<file path="config.mk">
export PLATFORM = ihp-sg13g2
export DESIGN_NAME = pwl_softmax_norm
export DESIGN_NICKNAME = d
export VERILOG_FILES = /design/src/rtl/pwl_softmax_pkg.sv /design/src/rtl/pwl_recip_div.sv /design/src/rtl/pwl_softmax_norm.sv
export SDC_FILE = /design/constraint.sdc
export NUM_CORES = 1
export LEC_CHECK = 0
export BUFFER_PORTS_ARGS = -buffer_cell sg13g2_buf_1
export CORE_ASPECT_RATIO = 1.5
export CORE_MARGIN = 25
export CORE_UTILIZATION = 49
export DETAILED_ROUTE_END_ITERATION = 7
export PLACE_DENSITY = 0.62
export REMOVE_ABC_BUFFERS = 1
export SETUP_SLACK_MARGIN = 0.5
export SLEW_MARGIN = 20
export SYNTH_ARGS = -nofsm -noshare
export SYNTH_HDL_FRONTEND = slang
export SYNTH_SLANG_ARGS = --single-unit
</file>
<file path="constraint.sdc">
create_clock -name clk -period 5.8 [get_ports clk]
set_clock_uncertainty 0.1 [all_clocks]
set_input_delay 0 -clock clk [delete_from_list [all_inputs] [get_ports clk]]
set_output_delay 0 -clock clk [all_outputs]
set_load 0.02 [all_outputs]
</file>
<file path="src/rtl/pwl_softmax_pkg.sv">
// -----------------------------------------------------------------------------
// pwl_softmax_pkg
// Shared definitions for the piecewise-linear softmax normaliser:
//   state_t     - normaliser FSM state encoding
//   DIV_CYCLES  - quotient bits produced by the reciprocal divider (one per cycle)
//   RECIP_NUM   - numerator of the reciprocal, R = floor(RECIP_NUM / S)
//   DIVISOR_W   - divisor width accepted by the divider (covers N_ELEM up to 16)
//   pwl_scale() - x * R >> 8, the per-element normalisation
// -----------------------------------------------------------------------------
package pwl_softmax_pkg;

    typedef enum logic [1:0] {
        IDLE  = 2'd0,
        ACCUM = 2'd1,
        DIV   = 2'd2,
        EMIT  = 2'd3
    } state_t;

    localparam int          DIV_CYCLES = 16;
    localparam logic [15:0] RECIP_NUM  = 16'd65535;
    localparam int          DIVISOR_W  = 12;

    // x <= S and R <= 65535/S, so x*R <= 65535 and bits [15:8] never overflow.
    function automatic logic [7:0] pwl_scale(input logic [7:0] x, input logic [15:0] r);
        return 8'(({16'd0, x} * {8'd0, r}) >> 8);
    endfunction

endpackage

</file>
<file path="src/rtl/pwl_recip_div.sv">
// -----------------------------------------------------------------------------
// pwl_recip_div
// Restoring divider computing quotient = floor(RECIP_NUM / divisor), one
// quotient bit per clock, DIV_CYCLES cycles after start. A zero divisor yields 0.
// Ports:
//   clk, rst  - clock, asynchronous active-high reset (aborts a division)
//   start     - one-cycle pulse; samples divisor and (re)starts the division
//   divisor   - 12-bit unsigned divisor
//   quotient  - 16-bit result, valid when done pulses and held afterwards
//   done      - one-cycle pulse, DIV_CYCLES+1 cycles after the start edge
// -----------------------------------------------------------------------------
module pwl_recip_div
    import pwl_softmax_pkg::*;
(
    input  logic                 clk,
    input  logic                 rst,
    input  logic                 start,
    input  logic [DIVISOR_W-1:0] divisor,
    output logic [15:0]          quotient,
    output logic                 done
);

    localparam int CW = $clog2(DIV_CYCLES + 1);

    logic [CW-1:0]        cnt_q, cnt_d;
    logic                 busy_q, busy_d;
    logic                 done_q, done_d;
    logic                 zero_q, zero_d;
    logic [DIVISOR_W-1:0] dvs_q, dvs_d;
    logic [DIVISOR_W-1:0] rem_q, rem_d;
    logic [15:0]          quo_q, quo_d;
    logic [DIVISOR_W:0]   rem_shift;
    logic [DIVISOR_W-1:0] rem_diff;
    logic                 q_bit;

    always_comb begin
        // quo_q doubles as the dividend shift register: its MSB feeds the
        // remainder while the new quotient bit enters at the LSB.
        rem_shift = {rem_q, quo_q[15]};
        q_bit     = (rem_shift >= {1'b0, dvs_q});
        // Remainder stays below the divisor, so modulo-2^12 subtraction is exact.
        rem_diff  = rem_shift[DIVISOR_W-1:0] - dvs_q;

        cnt_d  = cnt_q;
        busy_d = busy_q;
        done_d = 1'b0;
        zero_d = zero_q;
        dvs_d  = dvs_q;
        rem_d  = rem_q;
        quo_d  = quo_q;

        if (start) begin
            busy_d = 1'b1;
            cnt_d  = CW'(DIV_CYCLES);
            dvs_d  = divisor;
            zero_d = (divisor == '0);
            rem_d  = '0;
            quo_d  = RECIP_NUM;
        end else if (busy_q) begin
            rem_d = q_bit ? rem_diff : rem_shift[DIVISOR_W-1:0];
            quo_d = {quo_q[14:0], q_bit};
            cnt_d = cnt_q - CW'(1);
            if (cnt_q == CW'(1)) begin
                busy_d = 1'b0;
                done_d = 1'b1;
            end
        end
    end

    always_ff @(posedge clk or posedge rst) begin
        if (rst) begin
            cnt_q  <= '0;
            busy_q <= 1'b0;
            done_q <= 1'b0;
            zero_q <= 1'b0;
            dvs_q  <= '0;
            rem_q  <= '0;
            quo_q  <= '0;
        end else begin
            cnt_q  <= cnt_d;
            busy_q <= busy_d;
            done_q <= done_d;
            zero_q <= zero_d;
            dvs_q  <= dvs_d;
            rem_q  <= rem_d;
            quo_q  <= quo_d;
        end
    end

    // A zero divisor would otherwise produce all ones.
    assign quotient = zero_q ? 16'd0 : quo_q;
    assign done     = done_q;

endmodule

</file>
<file path="src/rtl/pwl_softmax_norm.sv">
// -----------------------------------------------------------------------------
// pwl_softmax_norm
// Collects N_ELEM pseudo-exponent elements, computes R = floor(65535 / sum)
// and streams each element back scaled as (x * R) >> 8 (255 ~ probability 1.0).
// Ports:
//   clk, rst             - clock, asynchronous active-high reset
//   in_valid/in_ready    - element input handshake, in_data 8-bit unsigned
//   out_valid/out_ready  - normalised output handshake, out_data 8-bit
//   out_last             - only with PWL_SOFTMAX_LAST_EN: marks the final
//                          element of a frame, qualified by out_valid
// Build option: define PWL_SOFTMAX_LAST_EN to add the out_last port.
//
// state | meaning
// ------+---------------------------------------------------------------
// IDLE  | no frame in progress, waiting for the first element
// ACCUM | collecting elements into the buffer and running sum
// DIV   | reciprocal divider running on the frame sum
// EMIT  | streaming scaled elements in arrival order
// -----------------------------------------------------------------------------
module pwl_softmax_norm
    import pwl_softmax_pkg::*;
#(
    parameter int N_ELEM = 4,
    parameter int DW     = 8
) (
    input  logic          clk,
    input  logic          rst,
    input  logic          in_valid,
    output logic          in_ready,
    input  logic [DW-1:0] in_data,
    output logic          out_valid,
    input  logic          out_ready,
`ifdef PWL_SOFTMAX_LAST_EN
    output logic          out_last,
`endif
    output logic [DW-1:0] out_data
);

    localparam int          SW   = DW + $clog2(N_ELEM);
    localparam int          IW   = $clog2(N_ELEM);
    localparam logic [IW-1:0] LAST = IW'(N_ELEM - 1);

    state_t          state_q, state_d;
    logic [SW-1:0]   sum_q, sum_d;
    logic [IW-1:0]   idx_q, idx_d, idx_nxt;
    logic [15:0]     r_q, r_d;
    logic            in_ready_q, in_ready_d;
    logic            out_valid_q, out_valid_d;
    logic [DW-1:0]   out_data_q, out_data_d;
    logic [DW-1:0]   buf_q [N_ELEM];

    logic            accept;
    logic            div_start;
    logic            div_done;
    logic [15:0]     div_quo;
    logic [DIVISOR_W-1:0] div_divisor;

    assign accept  = in_valid && in_ready_q;
    assign idx_nxt = idx_q + IW'(1);

    always_comb begin
        state_d     = state_q;
        sum_d       = sum_q;
        idx_d       = idx_q;
        r_d         = r_q;
        out_valid_d = out_valid_q;
        out_data_d  = out_data_q;
        div_start   = 1'b0;

        case (state_q)
            IDLE, ACCUM: begin
                if (accept) begin
                    sum_d = sum_q + SW'(in_data);
                    if (idx_q == LAST) begin
                        state_d   = DIV;
                        idx_d     = '0;
                        div_start = 1'b1;
                    end else begin
                        state_d = ACCUM;
                        idx_d   = idx_nxt;
                    end
                end
            end
            DIV: begin
                if (div_done) begin
                    r_d         = div_quo;
                    state_d     = EMIT;
                    out_valid_d = 1'b1;
                    out_data_d  = pwl_scale(buf_q[0], div_quo);
                end
            end
            EMIT: begin
                if (out_valid_q && out_ready) begin
                    if (idx_q == LAST) begin
                        state_d     = IDLE;
                        idx_d       = '0;
                        sum_d       = '0;
                        out_valid_d = 1'b0;
                    end else begin
                        idx_d      = idx_nxt;
                        out_data_d = pwl_scale(buf_q[idx_nxt], r_q);
                    end
                end
            end
            default: state_d = IDLE;
        endcase

        in_ready_d = (state_d == IDLE) || (state_d == ACCUM);
    end

    always_ff @(posedge clk or posedge rst) begin
        if (rst) begin
            state_q     <= IDLE;
            sum_q       <= '0;
            idx_q       <= '0;
            r_q         <= '0;
            in_ready_q  <= 1'b1;
            out_valid_q <= 1'b0;
            out_data_q  <= '0;
        end else begin
            state_q     <= state_d;
            sum_q       <= sum_d;
            idx_q       <= idx_d;
            r_q         <= r_d;
            in_ready_q  <= in_ready_d;
            out_valid_q <= out_valid_d;
            out_data_q  <= out_data_d;
        end
    end

    // Buffer contents are don't-care after reset, so no reset branch.
    always_ff @(posedge clk) begin
        if (accept) begin
            buf_q[idx_q] <= in_data;
        end
    end

    // The divider samples the sum including the element accepted this cycle.
    assign div_divisor = DIVISOR_W'(sum_d);

    pwl_recip_div u_div (
        .clk      (clk),
        .rst      (rst),
        .start    (div_start),
        .divisor  (div_divisor),
        .quotient (div_quo),
        .done     (div_done)
    );

`ifdef PWL_SOFTMAX_LAST_EN
    logic last_q, last_d;

    always_comb begin
        last_d = last_q;
        if (state_q == DIV && div_done) begin
            last_d = 1'b0;
        end else if (state_q == EMIT && out_valid_q && out_ready) begin
            last_d = (idx_q != LAST) && (idx_nxt == LAST);
        end
    end

    always_ff @(posedge clk or posedge rst) begin
        if (rst) begin
            last_q <= 1'b0;
        end else begin
            last_q <= last_d;
        end
    end

    assign out_last = last_q;
`endif

    assign in_ready  = in_ready_q;
    assign out_valid = out_valid_q;
    assign out_data  = out_data_q;

endmodule

</file>
* After elaboration in Yosys (flattened, before gate mapping)
Memories as Yosys holds them, arrays and structs flattened.
Cells that the tools add are included.
** Storage, ports and cells
- Input bits :: 12
- Output and inout bits :: 10
- Bits in writable memories :: 32
- Bits in registers :: 86
- Memories :: 1
** Operators by class
- Order comparisons :: 1
- Eq/ne operators :: 11
- Mux-type cells :: 41
- Reduce and logical (&&, ||, !) cells :: 14
- $mul :: 2
- Add/subtract/negate cells :: 4
** Memory list
- buf_q :: words 4, width 8, rd ports 2, clocked after Yosys merged registers in 0, wr ports 1, RTL line pwl_softmax_norm.sv:50 : logic [DW-1:0] buf_q [N_ELEM];
** Operators with widths (number)
- two-way mux 16 bit :: 3
- two-way mux 12 bit :: 3
- multiplier 8 x 16 -> 16 bit :: 2
- two-way mux 10 bit :: 3
- two-way mux 8 bit :: 3
- one-hot mux 10 bit (2 select lines) :: 1
- two-way mux 2 bit :: 8
- one-hot mux 8 bit (2 select lines) :: 1
- two-way mux 1 bit :: 14
- >= comparator 13 x 10 -> 1 bit :: 1
- logical NOT 12 bit :: 1
- subtractor 12 x 10 -> 12 bit :: 1
- adder 10 x 8 -> 10 bit :: 1
- two-way mux 5 bit :: 2
- != test 2 bit, second input constant :: 4
- AND reduction 4 bit :: 2
- equality test 2 bit, second input constant :: 3
- one-hot mux 2 bit (3 select lines) :: 1
- nonzero test 2 bit :: 3
- equality test 5 x 1 -> 1 bit, second input constant :: 1
- subtractor 5 x 1 -> 5 bit, second input constant :: 1
- equality test 2 x 1 -> 1 bit, second input constant :: 2
- logical NOT 2 bit :: 2
- one-hot mux 2 bit (2 select lines) :: 1
- 8 further kinds :: 9

* Longest topological paths before layout
Gate-level depths: netlist of run 1.
- Word-level depth :: 6
- Mapped depth :: 22
- Gate-level depth less buffers :: 17

* Modules after synthesis
A second synthesis of run 1 with hierarchy kept.
** Second synthesis, totals
- Cell total of the unflattened synthesis :: 1898
- Area total of the unflattened synthesis :: 24501.4 um2
** Modules (own cells, without submodules)
- pwl_softmax_norm :: area an instance 19281.4 um2, cells each 1552, sequential area each 3527.2 um2, times used 1
- pwl_recip_div :: area an instance 5220.0 um2, cells each 346, sequential area each 2351.5 um2, times used 1

* Worst setup path before layout of run 1
OpenSTA, ideal clock, no wires.
- Path kind :: reg2reg
- Start :: register idx_q[1]
- End :: register out_data_q[7] (netlist: out_data[7])
- Path slack :: 3.010 ns
- Data arrival time :: 2.562 ns
- Data required time :: 5.572 ns
- Stages on the path, launching flop included :: 21
- Clock period less this slack :: 2.790 ns
- Path buffers :: 3
- Cells stage by stage :: dfrbpq_1 buf_8 mux4_1 buf_8 nand2_1 buf_4 xor2_1 xor2_1 xnor2_1 xnor2_1 xnor2_1 a221oi_1 nand2_1 o21ai_1 nand3_1 a22oi_1 a21oi_2 a21oi_2 a21o_1 a221oi_1 o21ai_1
** On the way
- Cells in the longest elaborated chain, start to end :: 6
- Elaborated cells on any way between the ends :: 9
** Ends and longest elaborated chain
- start: declaration :: RTL line pwl_softmax_norm.sv:45 : logic [IW-1:0] idx_q, idx_d, idx_nxt;
- start signal: assignment :: RTL line pwl_softmax_norm.sv:123 : idx_q <= idx_d;
- adder 2 x 1 -> 2 bit :: RTL line pwl_softmax_norm.sv:59 : assign idx_nxt = idx_q + IW'(1);
- memory read (4 x 8 bit)
- multiplier 8 x 16 -> 16 bit :: RTL line pwl_softmax_pkg.sv:25 : return 8'(({16'd0, x} * {8'd0, r}) >> 8);
- two-way mux 8 bit :: RTL line pwl_softmax_norm.sv:94 : if (idx_q == LAST) begin
- two-way mux 8 bit :: RTL line pwl_softmax_norm.sv:93 : if (out_valid_q && out_ready) begin
- one-hot mux 8 bit (2 select lines) :: RTL line pwl_softmax_norm.sv:70 : case (state_q)
- end signal: assignment :: RTL line pwl_softmax_norm.sv:127 : out_data_q <= out_data_d;
- end: declaration :: RTL line pwl_softmax_norm.sv:49 : logic [DW-1:0] out_data_q, out_data_d;
Parallel ways exist; a longest one is shown, timed or not. The select of a mux whose other input is x is not followed.
A chain may end at the register's enable or synchronous reset.

* Worst setup path after layout of run 1
- Start :: register idx_q[1]
- End :: register out_data_q[5] (netlist: out_data[5])
Same word-level chain as after synthesis.

==> impl_metrics.json, run 1 <==
{
  "status": "finished, violations left",
  "violations": "fanout limit",
  "taps": 0,
  "yosysTopAreaCellShare_pct": 24.9,
  "grt_first_pass_wirelength_um": 73300,
  "antenna_found_initial": 0,
  "synth_cell_types": 34,
  "cts_hold_buf": 11,
  "path_class": "register to register",
  "required_ns": 5.92,
  "synth_area_leaders": "dfrbpq_1 (25%), xnor2_1 (13%), nand2_1 (11%), o21ai_1 (7.5%), xor2_1 (5.3%)",
  "drv_slew": 0,
  "ys_top_cells_by_count": "nand2_1 (341), xnor2_1 (207), o21ai_1 (191)",
  "hpwl_um": 36800,
  "setup_tns_ns": 0,
  "regToRegSetupSlack_ns": 2.26,
  "clkTransAtPathRegs_ns": 0.03,
  "syn_area_um2": 23200,
  "critical-path-slowest-cell": "mux4_1",
  "post-place-ws_ns": 2.25,
  "vias": 12100,
  "instances_no_fill": 1899,
  "htreeDepth": 5,
  "io_buffers": 21,
  "cp_common_cell": "xnor2_1",
  "min_to": "buf_q[3][4]$_DFFE_PP_",
  "hold_depth": 3,
  "rsz0062_at_grt": "false",
  "die_h_um": 317,
  "period_minus_slack_ns": 3.54,
  "ys_ff_latch": 118,
  "worstReg2RegStart": "idx_q[1]$_DFFE_PP0P_",
  "start_util_pct": 49.5,
  "clock_sinks": 118,
  "yosysWarnings": 1,
  "postRouteAntennaNets": 0,
  "syn-instance-count": 1848,
  "hp-class": "input pin to register",
  "syn_to_final_growth_pct": 5.32,
  "track_usage_pct": 8.62,
  "ys_seq_area_share_pct": 24.9,
  "synth.most_common_cell": "nand2_1",
  "core_um2": 46900,
  "cts_root_buffer": "buf_8",
  "avgSynthCellArea_um2": 12.6,
  "dp_cells": 1829,
  "critPathMaxFanout": 8,
  "routabilityCongestion": 0.470,
  "drc": 0,
  "end_kind": "register",
  "synthFlopType": "dfrbpq_1",
  "cpPeakStageDelay_ns": 0.34,
  "max_cap_violations": 0,
  "hold_path_startpoint": "in_data[4]",
  "die_w_um": 228,
  "yosys.area.top_type": "dfrbpq_1",
  "hold_viol": 0,
  "cts_tree": "done",
  "min_period_over_period_pct": 61.0,
  "cts_setup_buffers": 0,
  "slew_headroom_pct": 75.9,
  "dieArea_um2": 72100,
  "crit_arrival_ns": 3.66,
  "fmax_mhz": 283,
  "r2r_cells": 19,
  "drv_fanout": 1,
  "setup_ws_ns": 2.26,
  "nets": 1903,
  "grt_pass1_vias": 11300,
  "r2r_end": "out_data[5]$_DFFE_PP0P_",
  "cts.repair.resized": 0,
  "drtIter0Drc": 735,
  "worst_pin_slew_ns": 0.605,
  "clk_latency_ns": 0.37,
  "grt-ovfl-total": 0,
  "io_pins": 22,
  "layout-drive-gt1-share_pct": 3.00,
  "grt_max_degree": 17,
  "via_per_inst": 6.38,
  "numCtsBuffers": 49,
  "wire_per_inst_um": 24.4,
  "finalSetupViolCount": 0,
  "rows": 70,
  "cts.path.max_buffers": 3,
  "path_cells": "buf_1, mux4_1, buf_1, nand2_1, xor2_1, xor2_1, xnor2_1, xnor2_1, xnor2_1, xor2_1, xnor2_1, nand2_1, nand3_1, a22oi_1, a21oi_2, a21oi_2, nor2_1, xnor2_1, a221oi_1",
  "antennaDiodeCount": 0,
  "wirelength_um": 46300,
  "first_pass_iters": 5,
  "start_kind": "register"
}
[placed cells by master (no fill, tap or decap), types with 40 or more instances in the layout]
master    instances
a21oi_1         112
and2_1           54
dfrbpq_1        118
inv_1            58
nand3_1          40
mux2_1           48
nor2_1          130
o21ai_1         191
xor2_1           85
xnor2_1         207
or2_1            43
nand2b_1         45
nand2_1         341
buf_1           134
[cell families after synthesis]
| family | after synthesis | share of synthesized area [%] |
|---|---|---|
| mux | 57 | 5.23 |
| simple gates | 764 | 26.9 |
| other cells | 1 | 0.0313 |
| xor+xnor | 292 | 18.3 |
| compound gates | 384 | 16.2 |
| flops | 118 | 24.9 |
| buf+inv | 232 | 8.46 |
[worst max-delay path by stage]
| stage | from | to | depth (start not counted) |
|---|---|---|---|
| final | idx_q[1]$_DFFE_PP0P_ | out_data[5]$_DFFE_PP0P_ | 19 |
| after global routing | buf_q[0][4]$_DFFE_PP_ | out_data[6]$_DFFE_PP0P_ | 18 |
| after CTS | idx_q[0]$_DFFE_PP0P_ | out_data[5]$_DFFE_PP0P_ | 18 |
| after detailed placement | idx_q[0]$_DFFE_PP0P_ | out_data[5]$_DFFE_PP0P_ | 18 |
| after global placement | buf_q[0][4]$_DFFE_PP_ | out_data[6]$_DFFE_PP0P_ | 18 |
| after floorplan | u_div.zero_q$_DFFE_PP0P_ | out_data[7]$_DFFE_PP0P_ | 16 |
[layout make-up]
cell class	instances	area, um^2
multi-input cells	1497	15500
tie cells	32	232
clock inverters	10	54.4
fillers	2810	22400
inverters	48	261
clock buffers	49	1500
flip-flops and latches	118	5780
repair buffers	145	1150
[per-stage QoR]
step | hold slack [ns] | cell area (um^2) | util, %
after detailed placement | 0.175 | 22700 | 48.4
after global placement | 0.169 | 22700 | 48.4
after global routing | 0.153 | 24400 | 52.1
after CTS | 0.136 | 24400 | 52.1
final | 0.178 | 24400 | 52.1
after floorplan | -0.00443 | 21700 | -
[sequential cells by signal, summed over array words and instances, names as in the netlist, 5 cells and up]
signal and count:
sum_q 10, u_div.cnt_q 5, out_data 8, r_q 16
u_div.quo_q 16, u_div.dvs_q 10, buf_q 32, u_div.rem_q 12
[worst max-delay path, delay by kind of cell, from the launching register on]
kind / cells / cell delay, ns
XOR/XNOR: 8 / 1.22
AO/OA/AOI/OAI: 4 / 0.67
buffers and inverters: 2 / 0.43
multiplexers: 1 / 0.34
AND/OR/NAND/NOR: 4 / 0.32
flip-flops: 1 / 0.31
[metal layers]
layer | share of wire (%) | vias to the layer above | track usage, % | wire length [um]
Metal5 | 0 | - | 0 | 0
Metal4 | 6.2 | 0 | 0.367 | 2880
Metal3 | 36 | 400 | 10.9 | 16600
Metal2 | 58 | 5468 | 24.8 | 26800
Metal1 | - | 6245 | - | -
Power of run 1 is not shown: default switching activity piles up to over one toggle a cycle in this logic, so the estimate is an artifact.
==> run 2, diff against run 1 <==
Settings changed: PLACE_DENSITY 0.62 to 0.64.
Clock period 5.8 ns to 2.9 ns, I/O delays scaled along.
==> impl_metrics.json, run 2 (same netlist as run 1, synthesis figures left out) <==
{
  "final_cell_mix": "buf_1 (426), nand2_1 (332), xnor2_1 (207)",
  "hp-class": "input pin to register",
  "min_to": "buf_q[0][1]$_DFFE_PP_",
  "drtIter0Drc": 1029,
  "rsz0062_at_grt": "true",
  "grt_max_degree": 17,
  "layout-drive-gt1-share_pct": 9.89,
  "required_ns": 3.04,
  "hpwl_um": 38600,
  "wl_metal4_um": 3760,
  "max_cap_violations": 0,
  "finalSetupViolCount": 4,
  "vias": 13500,
  "clock_sinks": 118,
  "io_pins": 22,
  "hold_depth": 3,
  "final_common_cell": "buf_1",
  "crit_arrival_ns": 3.09,
  "drc": 0,
  "track_usage_pct": 9.64,
  "nets": 2288,
  "dieArea_um2": 72100,
  "wl_metal3_um": 17800,
  "critPathMaxFanout": 8,
  "min_period_over_period_pct": 102,
  "fmax_mhz": 340,
  "postRouteAntennaNets": 0,
  "clkTransAtPathRegs_ns": 0.03,
  "maxUsedRoutingLayer": "Metal5",
  "worstReg2RegStart": "u_div.quo_q[1]$_DFFE_PP0P_",
  "drv_slew": 0,
  "htreeDepth": 5,
  "syn_to_final_growth_pct": 20.7,
  "io_buffers": 21,
  "top_regs": "buf_q: 32 flops, r_q: 16 flops, u_div.quo_q: 16 flops",
  "wirelength_um": 52100,
  "antenna_found_initial": 0,
  "routabilityCongestion": 0.483,
  "start_util_pct": 49.5,
  "placed_area_um2": 24500,
  "cts_root_buffer": "buf_8",
  "rows": 70,
  "r2r_cells": 20,
  "die_h_um": 317,
  "final_area_um2": 28000,
  "cts.path.max_buffers": 3,
  "slew_headroom_pct": 71.7,
  "setup_ws_ns": -0.0441,
  "via_per_inst": 5.91,
  "r2r_end": "out_data[7]$_DFFE_PP0P_",
  "status": "finished, violations left",
  "first_pass_iters": 5,
  "wire_per_inst_um": 22.8,
  "period_minus_slack_ns": 2.94,
  "largest_reg_flops": 32,
  "wl_metal2_um": 30500,
  "end_kind": "register",
  "grt_first_pass_wirelength_um": 82600,
  "path_class": "register to register",
  "start_kind": "register",
  "antennaDiodeCount": 0,
  "clk_latency_ns": 0.38,
  "largest_register": "buf_q",
  "die_w_um": 228,
  "worst_pin_slew_ns": 0.709,
  "cts_tree": "done",
  "grt-ovfl-total": 0,
  "drv_fanout": 1,
  "violations": "fanout limit, setup timing",
  "grt_pass1_vias": 12800,
  "hold_path_startpoint": "in_data[1]",
  "taps": 0,
  "hold_viol": 0,
  "numCtsBuffers": 49,
  "core_um2": 46900,
  "regToRegSetupSlack_ns": -0.04
}
==> run 2: changes by cell type in the layout (fill, tap and decap cells not counted), moves of 13 or more <==
| cell | previous run | this run |
|---|---|---|
| buf_8 | 33 | 46 |
| dfrbpq_1 | 118 | 105 |
| a21oi_2 | 3 | 28 |
| buf_1 | 134 | 426 |
| dfrbpq_2 | 0 | 13 |
| a21oi_1 | 112 | 87 |
| buf_2 | 0 | 71 |
==> run 2: area by class of cell <==
| class | instances | area, um^2 |
|---|---|---|
| fill | 2587 | 18800 |
| multi-input combinational | 1497 | 15700 |
| sequential | 118 | 5800 |
| timing repair buffer | 530 | 4410 |
| clock buffer | 49 | 1500 |
| inverter | 48 | 265 |
| tie | 32 | 232 |
| clock inverter | 10 | 54.4 |
==> run 2: stage by stage <==
step	setup TNS, ns	utilization [%]	hold WS (ns)	cells	worst slack [ns]
floorplan	-0.934	-	-0.00443	1695	-0.305
global placement	-0.277	52.3	0.163	2030	-0.0782
detailed placement	-0.780	52.3	0.161	2030	-0.193
CTS	0	59.1	0.114	2260	0.00979
global route	-3.04	59.8	0.140	2284	-0.340
finish	-0.110	59.8	0.157	2284	-0.0441
==> run 2: worst max-delay path by stage <==
stage                                    start                      end  cells after the start  slack (ns)
detailed placement        idx_q[1]$_DFFE_PP0P_  out_data[7]$_DFFE_PP0P_                     19       -0.19
floorplan             u_div.zero_q$_DFFE_PP0P_  out_data[7]$_DFFE_PP0P_                     16       -0.31
global placement         buf_q[0][4]$_DFFE_PP_  out_data[6]$_DFFE_PP0P_                     21       -0.08
CTS                       idx_q[1]$_DFFE_PP0P_  out_data[7]$_DFFE_PP0P_                     19        0.01
global route             buf_q[0][4]$_DFFE_PP_  out_data[7]$_DFFE_PP0P_                     23       -0.34
finish              u_div.quo_q[1]$_DFFE_PP0P_  out_data[7]$_DFFE_PP0P_                     20       -0.04
==> run 2: timing repair <==
| item | CTS | global route |
|---|---|---|
| setup buffers | 160 | 24 |
| endpoints found under the setup margin | 24 | 28 |
| hold buffers | 11 | 0 |
| cloned | 0 | 0 |
| gates resized for setup | 78 | 50 |
| pin swaps | 105 | 64 |
| endpoints found under the hold margin | 45 | 0 |
==> run 2: critical path, cell delays in order (launching register included) <==
cell and delay (ns):
dfrbpq_1 0.28, nor2b_1 0.26, nand4_1 0.19, buf_1 0.12
o21ai_1 0.10, nand2b_1 0.08, a221oi_1 0.21, nor3_1 0.08
o21ai_1 0.15, a221oi_1 0.13, nand2b_1 0.13, a221oi_1 0.14
buf_2 0.12, o21ai_1 0.10, o21ai_1 0.11, buf_2 0.13
buf_1 0.09, o21ai_1 0.07, nand2b_1 0.05, nand3_1 0.08
o21ai_1 0.10
==> run 2: layer usage <==
metal | vias to the layer above | track usage [%]
Metal1 | 6996 | -
Metal2 | 5970 | 27.8
Metal3 | 520 | 11.8
Metal4 | 2 | 0.862
Metal5 | - | 0
Power of run 2 is left out for the same reason.
==> run 3, diff against run 2 <==
Settings changed: REMOVE_ABC_BUFFERS 1 to unset.
==> impl_metrics.json, run 3 (same netlist as run 1, synthesis figures left out) <==
{
  "fmax_mhz": 333,
  "worstReg2RegStart": "idx_q[0]$_DFFE_PP0P_",
  "nets": 2228,
  "dieArea_um2": 72100,
  "track_usage_pct": 9.32,
  "wl_metal4_um": 3400,
  "routabilityCongestion": 0.468,
  "clkTransAtPathRegs_ns": 0.03,
  "drv_fanout": 1,
  "crit_arrival_ns": 3.15,
  "taps": 0,
  "numCtsBuffers": 49,
  "end_kind": "register",
  "cp_common_cell": "xnor2_1",
  "wl_metal3_um": 17200,
  "start_util_pct": 49.5,
  "max_cap_violations": 0,
  "setup_ws_ns": -0.105,
  "antennaDiodeCount": 0,
  "hpwl_um": 39100,
  "htreeDepth": 5,
  "largest_register": "buf_q",
  "final_cell_mix": "buf_1 (393), nand2_1 (332), xnor2_1 (207)",
  "cts_tree": "done",
  "top_regs": "buf_q: 32 flops, r_q: 16 flops, u_div.quo_q: 16 flops",
  "final_area_um2": 27400,
  "first_pass_iters": 5,
  "clock_sinks": 118,
  "largest_reg_flops": 32,
  "required_ns": 3.05,
  "min_to": "buf_q[0][4]$_DFFE_PP_",
  "regToRegSetupSlack_ns": -0.10,
  "io_buffers": 21,
  "core_um2": 46900,
  "wirelength_um": 50000,
  "grt_pass1_vias": 12400,
  "syn_to_final_growth_pct": 18.3,
  "critical-path-slowest-cell": "mux4_1",
  "final_common_cell": "buf_1",
  "grt_first_pass_wirelength_um": 79700,
  "die_h_um": 317,
  "violations": "fanout limit, setup timing",
  "cpPeakStageDelay_ns": 0.33,
  "r2r_cells": 21,
  "period_minus_slack_ns": 3.00,
  "placed_area_um2": 24600,
  "postRouteAntennaNets": 0,
  "holdWs_ns": 0.148,
  "drv_slew": 0,
  "path_class": "register to register",
  "drc": 0,
  "hold_viol": 0,
  "status": "finished, violations left",
  "min_period_over_period_pct": 104,
  "hold_depth": 3,
  "path_cells": "mux4_1, buf_1, buf_2, buf_8, buf_2, nand2_1, xnor2_1, xnor2_1, xor2_1, xnor2_1, xnor2_1, xor2_1, xnor2_1, nand3_1, nand2_1, nand2_1, a21oi_2, a21oi_2, a21o_1, a221oi_1, o21ai_1",
  "critPathMaxFanout": 8,
  "antenna_found_initial": 0,
  "cts_root_buffer": "buf_8",
  "grt-ovfl-total": 0,
  "via_per_inst": 5.90,
  "die_w_um": 228,
  "finalSetupViolCount": 6,
  "grtUsagemetal2_pct": 26.7,
  "drtIter0Drc": 730,
  "grtUsagemetal4_pct": 0.813,
  "start_kind": "register",
  "rsz0062_at_grt": "true",
  "vias": 13100,
  "setup_tns_ns": -0.474,
  "cts.path.max_buffers": 3,
  "grt_max_degree": 17,
  "hold_path_startpoint": "in_data[4]",
  "io_pins": 22,
  "hp-class": "input pin to register",
  "slew_headroom_pct": 75.2,
  "worst_pin_slew_ns": 0.622,
  "r2r_end": "out_data[7]$_DFFE_PP0P_",
  "clk_latency_ns": 0.37,
  "post-place-ws_ns": -0.173,
  "wire_per_inst_um": 22.5,
  "layout-drive-gt1-share_pct": 7.96,
  "wl_metal2_um": 29400,
  "use_metal3_pct": 11.6,
  "rows": 70,
  "grt_busiest_layer": "Metal2"
}
run 3: area by class of cell:
type	instances	area, um^2
Clock buffer	49	1500
Clock inverter	10	54.4
Fill cell	2668	19400
Inverter	48	261
Multi-Input combinational cell	1497	15700
Sequential cell	118	5790
Tie cell	32	232
Timing Repair Buffer	470	3920
run 3: how the worst max path moves through the flow:
stage,cells past startpoint,startpoint,slack (ns),endpoint
after CTS,20,idx_q[1]$_DFFE_PP0P_,-0.06,out_data[5]$_DFFE_PP0P_
after detailed placement,20,idx_q[0]$_DFFE_PP0P_,-0.17,out_data[5]$_DFFE_PP0P_
final,21,idx_q[0]$_DFFE_PP0P_,-0.10,out_data[7]$_DFFE_PP0P_
after global routing,21,idx_q[0]$_DFFE_PP0P_,-0.41,out_data[7]$_DFFE_PP0P_
after floorplan,20,idx_q[1]$_DFFE_PP0P_,0.15,out_data[7]$_DFFE_PP0P_
after global placement,20,buf_q[0][3]$_DFFE_PP_,-0.06,out_data[6]$_DFFE_PP0P_
run 3: repair_timing:
action / 4_1_cts / 5_1_grt
setup buffers: 76 / 24
hold buffers: 12 / 0
gates resized for setup: 56 / 24
hold endpoints to repair: 46 / 0
gates cloned: 0 / 0
endpoints found under the setup margin: 24 / 29
pin swaps: 60 / 49
run 3: metal layers:
layer,part of all wire (%),vias up
Metal5,0,-
Metal2,59,5834
Metal4,6.8,0
Metal3,34,416
Metal1,-,6874
run 3: metrics by stage:
step	utilization, %	std cells
after floorplan	-	1879
after global placement	52.4	2053
after detailed placement	52.4	2053
after CTS	58.0	2200
after global routing	58.6	2224
final	58.6	2224
run 3: critical path: cells and delay by family, from the launching register on:
family	cells	cell delay [ns]
AND/OR/NAND/NOR	4	0.35
buffers and inverters	4	0.37
AO/OA/AOI/OAI	5	0.53
multiplexers	1	0.33
flip-flops	1	0.24
XOR/XNOR	7	0.95
Power of run 3 is left out for the same reason.
